<file path="config.mk">
export PLATFORM = ihp-sg13g2
export DESIGN_NAME = rps_round_referee
export DESIGN_NICKNAME = d
export VERILOG_FILES = /design/src/rtl/rps_round_referee.sv
export SDC_FILE = /design/constraint.sdc
export NUM_CORES = 1
export LEC_CHECK = 0
export BUFFER_PORTS_ARGS = -buffer_cell sg13g2_buf_2
export CORE_MARGIN = 20
export CORE_UTILIZATION = 47
export DETAILED_ROUTE_END_ITERATION = 12
export GPL_ROUTABILITY_DRIVEN = 0
export PLACE_DENSITY = 0.69
export SYNTH_ARGS = -nofsm -noshare
export SYNTH_HDL_FRONTEND = slang
export SYNTH_SLANG_ARGS = --single-unit
</file>
<file path="constraint.sdc">
create_clock -name clock -period 2.9 [get_ports clock]
set_input_delay 0 -clock clock [delete_from_list [all_inputs] [get_ports clock]]
set_output_delay 0 -clock clock [all_outputs]
set_load 0.01 [all_outputs]
</file>
<file path="src/rtl/rps_round_referee.sv">
// Rock-paper-scissors round referee: takes a player move, fetches the AI move
// over a req/ack handshake, scores the round, holds a display window and stops at game over.
module rps_round_referee #(
  parameter int WIN_TARGET  = 10,
  parameter int SHOW_CYCLES = 4,
  parameter int SCORE_W     = 7
) (
  input  logic               clock,
  input  logic               reset,
  input  logic               new_game,
  input  logic               move_valid,
  input  logic [1:0]         player_move,
  output logic               ai_req,
  input  logic               ai_ack,
  input  logic [1:0]         ai_choice,
  output logic [3:0]         combination,
  output logic               combination_valid,
  output logic [1:0]         outcome,
  output logic [SCORE_W-1:0] player_score,
  output logic [SCORE_W-1:0] ai_score,
  output logic [SCORE_W-1:0] tie_count,
  output logic               busy,
  output logic               game_over,
  output logic [2:0]         state_dbg
);

  // Handshake: ai_req is a level held for the whole WAIT_AI state; ai_ack is a
  // one-cycle pulse that is only sampled while ai_req is high.
  typedef enum logic [2:0] {
    S_IDLE    = 3'd0,
    S_WAIT_AI = 3'd1,
    S_SCORE   = 3'd2,
    S_SHOW    = 3'd3,
    S_OVER    = 3'd4
  } state_t;

  localparam int CNT_W = (SHOW_CYCLES > 1) ? $clog2(SHOW_CYCLES) : 1;
  localparam logic [SCORE_W-1:0] WIN_T = SCORE_W'(WIN_TARGET);
  localparam logic [SCORE_W-1:0] SAT   = '1;

  state_t             state_q, state_d;
  logic [1:0]         player_q, player_d;
  logic [1:0]         ai_q, ai_d;
  logic [CNT_W-1:0]   cnt_q, cnt_d;
  logic [3:0]         comb_q, comb_d;
  logic               cv_q, cv_d;
  logic [1:0]         outcome_q, outcome_d;
  logic [SCORE_W-1:0] ps_q, ps_d;
  logic [SCORE_W-1:0] as_q, as_d;
  logic [SCORE_W-1:0] tc_q, tc_d;

  // (player - ai) mod 3 with both operands restricted to 0..2.
  logic [2:0] diff_w;
  logic [1:0] result_w;
  assign diff_w   = {1'b0, player_q} + 3'd3 - {1'b0, ai_q};
  assign result_w = (diff_w >= 3'd3) ? 2'(diff_w - 3'd3) : diff_w[1:0];

  always_comb begin
    state_d   = state_q;
    player_d  = player_q;
    ai_d      = ai_q;
    cnt_d     = cnt_q;
    comb_d    = comb_q;
    cv_d      = 1'b0;
    outcome_d = outcome_q;
    ps_d      = ps_q;
    as_d      = as_q;
    tc_d      = tc_q;

    case (state_q)
      S_IDLE: begin
        if (move_valid && (player_move != 2'd3)) begin
          player_d = player_move;
          state_d  = S_WAIT_AI;
        end
      end
      S_WAIT_AI: begin
        if (ai_ack) begin
          ai_d    = (ai_choice == 2'd3) ? 2'd0 : ai_choice;
          state_d = S_SCORE;
        end
      end
      S_SCORE: begin
        outcome_d = result_w;
        comb_d    = {player_q, ai_q};
        cv_d      = 1'b1;
        case (result_w)
          2'd0:    if (tc_q != SAT) tc_d = tc_q + SCORE_W'(1);
          2'd1:    if (ps_q != SAT) ps_d = ps_q + SCORE_W'(1);
          default: if (as_q != SAT) as_d = as_q + SCORE_W'(1);
        endcase
        cnt_d   = CNT_W'(SHOW_CYCLES - 1);
        state_d = S_SHOW;
      end
      S_SHOW: begin
        if (cnt_q == '0) begin
          state_d = ((ps_q >= WIN_T) || (as_q >= WIN_T)) ? S_OVER : S_IDLE;
        end else begin
          cnt_d = cnt_q - CNT_W'(1);
        end
      end
      S_OVER: begin
      end
      default: state_d = S_IDLE;
    endcase

    // Soft clear overrides any same-cycle move or ack; the last combination is kept on display.
    if (new_game) begin
      state_d   = S_IDLE;
      ps_d      = '0;
      as_d      = '0;
      tc_d      = '0;
      outcome_d = 2'd0;
      comb_d    = comb_q;
      cv_d      = 1'b0;
    end
  end

  always_ff @(posedge clock) begin
    if (reset) begin
      state_q   <= S_IDLE;
      player_q  <= 2'd0;
      ai_q      <= 2'd0;
      cnt_q     <= '0;
      comb_q    <= 4'd0;
      cv_q      <= 1'b0;
      outcome_q <= 2'd0;
      ps_q      <= '0;
      as_q      <= '0;
      tc_q      <= '0;
    end else begin
      state_q   <= state_d;
      player_q  <= player_d;
      ai_q      <= ai_d;
      cnt_q     <= cnt_d;
      comb_q    <= comb_d;
      cv_q      <= cv_d;
      outcome_q <= outcome_d;
      ps_q      <= ps_d;
      as_q      <= as_d;
      tc_q      <= tc_d;
    end
  end

  assign ai_req            = (state_q == S_WAIT_AI);
  assign busy              = (state_q != S_IDLE);
  assign game_over         = (state_q == S_OVER);
  assign combination       = comb_q;
  assign combination_valid = cv_q;
  assign outcome           = outcome_q;
  assign player_score      = ps_q;
  assign ai_score          = as_q;
  assign tie_count         = tc_q;
  assign state_dbg         = state_q;

endmodule
</file>
# Yosys cells after proc, flatten, opt, wreduce, memory -nomap -nowiden

Index checks and enable logic that the tools add are counted.

Mux-type cells: 10
Eq/ne operators: 14
$add $sub $neg: 7
Order comparisons: 3
Reductions and logical operators: 17
Bitwise logic cells: 3

Operators by type and width:

| cell                  | number |
|---|---|
| $add A7 B1 Y7 const B | 3 |
| $ne A7 B7 Y1 const B  | 3 |
| $pmux W3 S5           | 1 |
| $ge A7 B4 Y1 const B  | 2 |
| $mux W3               | 4 |
| $reduce_and A3 Y1     | 3 |
| $ne A2 B2 Y1 const B  | 4 |
| $reduce_and A2 Y1     | 4 |
| $eq A3 B2 Y1 const B  | 2 |
| $mux W2               | 3 |
| $logic_not A2 Y1      | 2 |
| $pmux W2 S2           | 1 |
| $reduce_and A4 Y1     | 1 |
| $reduce_or A2 Y1      | 2 |
| $add A2 B2 Y3 const B | 1 |
| $eq A3 B1 Y1 const B  | 1 |
| $eq A3 B3 Y1 const B  | 1 |
| $ge A3 B2 Y1 const B  | 1 |
| $logic_not A3 Y1      | 1 |
| $not A1 Y1            | 3 |
| $reduce_bool A3 Y1    | 1 |
| $sub A3 B2 Y3         | 1 |
| $eq A2 B1 Y1 const B  | 1 |
| $eq A2 B2 Y1 const B  | 1 |
| 7 further kinds       | 7 |

Input port bits: 9
Bits in registers: 37

# Longest topological paths before layout

Depth after elaboration: 8
Depth in mapped cells: 6

# Worst setup path before layout

Ideal clock, no wire load.

Path kind: reg-to-reg
Start: reg ai_q[0]
End: reg ps_q[5], in the netlist player_score[5]
Data required time: 2762 ps
Setup time: 138 ps
Cell stages (with the launch flop): 7
Setup slack: 1761 ps
Arrival: 1001 ps
Cell sequence: dfrbpq_1 -> nor2b_2 -> mux2_2 -> nand3_1 -> buf_4 -> or4_1 -> a221oi_1

Cells in the longest elaborated chain, start to end: 5
Elaborated cells on any way between the ends: 6

RTL lines:

| element                                              | RTL line | RTL |
|---|---|---|
| start, declared                                      | 43       | `logic [1:0] ai_q, ai_d;` |
| start signal, assigned                               | 134      | `ai_q <= ai_d;` |
| $sub A3 B2 Y3 *                                      | 55       | `assign diff_w = {1'b0, player_q} + 3'd3 - {1'b0, ai_q};` |
| $ge A3 B2 Y1 / $sub A2 B2 Y2 (equally long branches) | 56       | `assign result_w = (diff_w >= 3'd3) ? 2'(diff_w - 3'd3) : diff_w[1:0];` |
| $mux W2 *                                            | 56       |  |
| $eq A2 B1 Y1 *                                       | 87       | `case (result_w)` |
| $reduce_and A3 Y1 (no line) *                        | n/a      |  |
| end signal, assigned                                 | 139      | `ps_q <= ps_d;` |
| end, declared                                        | 48       | `logic [SCORE_W-1:0] ps_q, ps_d;` |

Mark *: on every way between the ends. The rest lies on a longest branch, timed or not.
A chain may end at the register's enable or synchronous reset.

# Worst setup path after layout

Start: reg ai_q[0]
End: reg as_q[1], in the netlist ai_score[1]

Cells in the longest elaborated chain, start to end: 7
Elaborated cells on any way between the ends: 9

RTL lines:

| element                                                 | RTL line | RTL |
|---|---|---|
| $sub A3 B2 Y3 *                                         | 55       |  |
| $ge A3 B2 Y1 / $sub A2 B2 Y2 (equally long branches)    | 56       |  |
| $mux W2 *                                               | 56       |  |
| $eq A2 B1 Y1 / $logic_not A2 Y1 (equally long branches) | 87       |  |
| $reduce_or A2 Y1 (no line) *                            | n/a      |  |
| $not A1 Y1 (no line) *                                  | n/a      |  |
| $reduce_and A3 Y1 (no line) *                           | n/a      |  |
| end signal, assigned                                    | 140      | `as_q <= as_d;` |
| end, declared                                           | 49       | `logic [SCORE_W-1:0] as_q, as_d;` |

Marks and branches as above.

==> summary.md <==
| Metric | Value |
|---|---|
| Type of the worst setup path | `register to register` |
| Placement Setup Slack | `1440 ps` |
| IR Drop Worst-Case VDD | `1.66 mV` |
| Clock root buffer | `buf_4` |
| Die X-Extent | `approximately 130 um` |
| Main combinational cell family by area after synthesis | `simple AND/OR/NAND/NOR gates` |
| Final WL | `between 6000 and 7000 um` |
| CTS Hold Bufs | `5` |
| Clock Path Buffers | `2` |
| Placed Instances | `303` |
| Site Rows | `22` |
| Max Slew Vio Count | `0` |
| Sequential area share after synthesis | `0.496` |
| Largest net degree at the start of global routing | `9` |
| Area Growth Syn to Fin | `22.5%` |
| Arrival time at the worst endpoint | `1590 ps` |
| Worst setup SP type | `register` |
| I/O pins | `43` |
| CTS tree | `built` |
| Clock Latency Late Sink | `between 200 and 250 ps` |
| Layout Nets | `328` |
| Gr ovfl total | `0` |
| Simple-gate area share of the yosys netlist | `0.258` |
| Crit. End Element | `register` |
| Core ar. | `7300 um^2` |
| Synthesis Warnings | `1` |
| Final min period | `~1500 ps` |
| DRC | `0` |
| Leading post-synthesis cells by cell area | `dfrbpq_1 (50%), a21oi_1 (6.2%), mux2_1 (4.0%)` |
| Die span in y | `roughly 130 um` |
| Final Setup Violations | `0` |
| Initial DRC count | `90` |
| Initial antenna violation count | `0` |
| Routed WL per cell | `between 20 and 25 um` |
| GR Util All Layers | `0.0602` |
| Synthesis-stage register bit count | `37` |
| Initial core utilization | `0.500` |
| Max-Cap Viols | `0` |
| Share of cells above drive strength 1 | `0.166` |
| CTS clk-pin slew, worst paths | `40 ps` |
| Synth Cell Area | `3650 um^2` |
| Compound-Gate Fraction of Synth Area | `0.139` |
| DIE AREA | `16400 um^2` |
| Number of tapcells | `0` |
| Vias per Instance | `5.53` |
| Post-synthesis xor/xnor area fraction | `0.00795` |
| H-tree levels | `3` |
| Pleak | `0.192 uW` |
| Diodes inserted | `0` |
| TritonCTS Buffers | `9` |
| CP required | `3000 ps` |
| Mean post-synth cell area | `16.0 um^2` |
| Post-synth top area cell | `dfrbpq_1` |
| # Post-CTS Setup Buffers | `0` |
| Ys flop type | `dfrbpq_1` |
| Clock sinks | `37` |
| Mapped Cells | `228` |
| Max-fanout violation count | `0` |
| Worst Path Max Fanout | `7` |
| Max Freq | `671 MHz` |
| Measured slew at the worst slew-check pin | `503 ps` |
| Number of global-route vias before repair | `1773` |
| DRT Pass-1 Iters | `4` |
| HP Class | `primary input to register` |
| Power Density | `217 nW/um^2` |
| Unique masters post-synth | `29` |
| Number of buffers added on ports | `42` |
| Total number of vias | `1771` |
| Final Hold Fails | `0` |
| Status | `finished clean` |
| CTS resizes | `0` |
| Final ANT Viol Nets | `0` |
| Post-route clock skew | `5.17 ps` |
| RSZ-0062 raised after global routing | `no` |
| Period utilization | `0.514` |
| Yosys top cell area share | `0.496` |
| Worst Setup Slack, final | `1410 ps` |
| Detailed Place HPWL | `between 5000 and 6000 um` |
| Fillers | `409` |
| Setup TNS | `0 ps` |
| Global-route wire length before repair | `10800 um` |
| Non-filler cells, final | `320` |
| Worst slew margin | `0.799` |
| Proportion of synthesized area in mux cells | `0.0452` |
## worst max-delay path, stage by stage, from the launching register on
cell and delay (ps):
dfrbpq_1 250, nor2b_2 160, mux2_2 210, a221oi_1 450
a21o_1 230, a21oi_1 70
## worst paths after layout
| path | start | to | slack [ps] | cells past startpoint |
|---|---|---|---|---|
| setup / recovery | ai_q[0] | ai_score[1] | 1410 | 5 |
| hold / removal | player_move[1] | player_q[1] | 40 | 3 |
| setup reg to reg | ai_q[0] | ai_score[1] | 1410 | 5 |
| hold reg to reg | tie_count[6] | tie_count[6] | 310 | 2 |
## metrics by stage
step	instance area [um^2]	hold slack, ps	total power [uW]	util
global route	4470	24.0	1010	0.613
detailed placement	4250	158	744	0.581
CTS	4470	25.4	981	0.613
global placement	4250	154	744	0.581
floorplan	3910	58.1	733	-
finish	4470	39.2	972	0.613
## flip-flops by register name, summed over array words and instances, names as in the netlist, 3 cells and up
signal / flops
ai_score: 7
player_score: 7
tie_count: 7
combination: 4
state_dbg: 3
## cells in the final DEF (no fill, tap or decap)
cell / n
nor3_1: 5
buf_4: 9
or4_1: 1
nor2b_2: 1
a22oi_1: 3
xnor2_1: 2
a221oi_1: 3
nand3_1: 12
mux2_1: 8
and3_1: 3
nor4_1: 5
nor2_1: 18
tiehi: 37
buf_2: 42
a21oi_1: 25
buf_1: 8
inv_1: 18
a21o_1: 6
and2_1: 15
dlygate4sd3_1: 5
nand3b_1: 3
nand4_1: 5
and4_1: 4
mux2_2: 1
nand2_1: 11
nor2b_1: 10
dfrbpq_1: 37
nand2b_1: 8
or2_1: 1
o21ai_1: 14
## Yosys cell counts, types with 5 or more instances
master / count
nor4_1: 5
nand4_1: 5
nor3_1: 5
nand2_1: 11
a21oi_1: 25
inv_1: 15
mux2_1: 8
nand2b_1: 8
a21o_1: 6
nand3_1: 12
dfrbpq_1: 37
nor2_1: 18
and2_1: 15
buf_1: 5
o21ai_1: 14
nor2b_1: 10
## area by class of cell
type                            count  area (um^2)  area share
Clock buffer                        9          131      0.0292
Clock inverter                      3         16.3     0.00365
Inverter                           15         81.6      0.0182
Multi-Input combinational cell    164         1640       0.367
Sequential cell                    37         1810       0.405
Tie cell                           37          269      0.0600
Timing Repair Buffer               55          521       0.116
## report_power, final
part / switching (uW) / internal, uW / total, uW
registers: 3.09 / 693 / 696
logic: 25.4 / 18.4 / 43.9
clock network: 115 / 117 / 232
## routing by layer
layer | wire (um) | up-vias | global-route usage
Metal5 | 0 | - | 0
Metal3 | 2760 | 33 | 0.0890
Metal2 | 3760 | 769 | 0.160
Metal1 | - | 969 | -
Metal4 | 195 | 0 | 0.000873
## logic make-up after synthesis
kind of cell / count (synthesis)
other: 1
xor gates and xnor gates: 2
buffers and inverters: 26
muxes: 9
DFF: 37
and+or+nand+nor: 102
AOI/OAI and AO/OA: 51
Note: power is estimated with default switching activity, not from simulation.
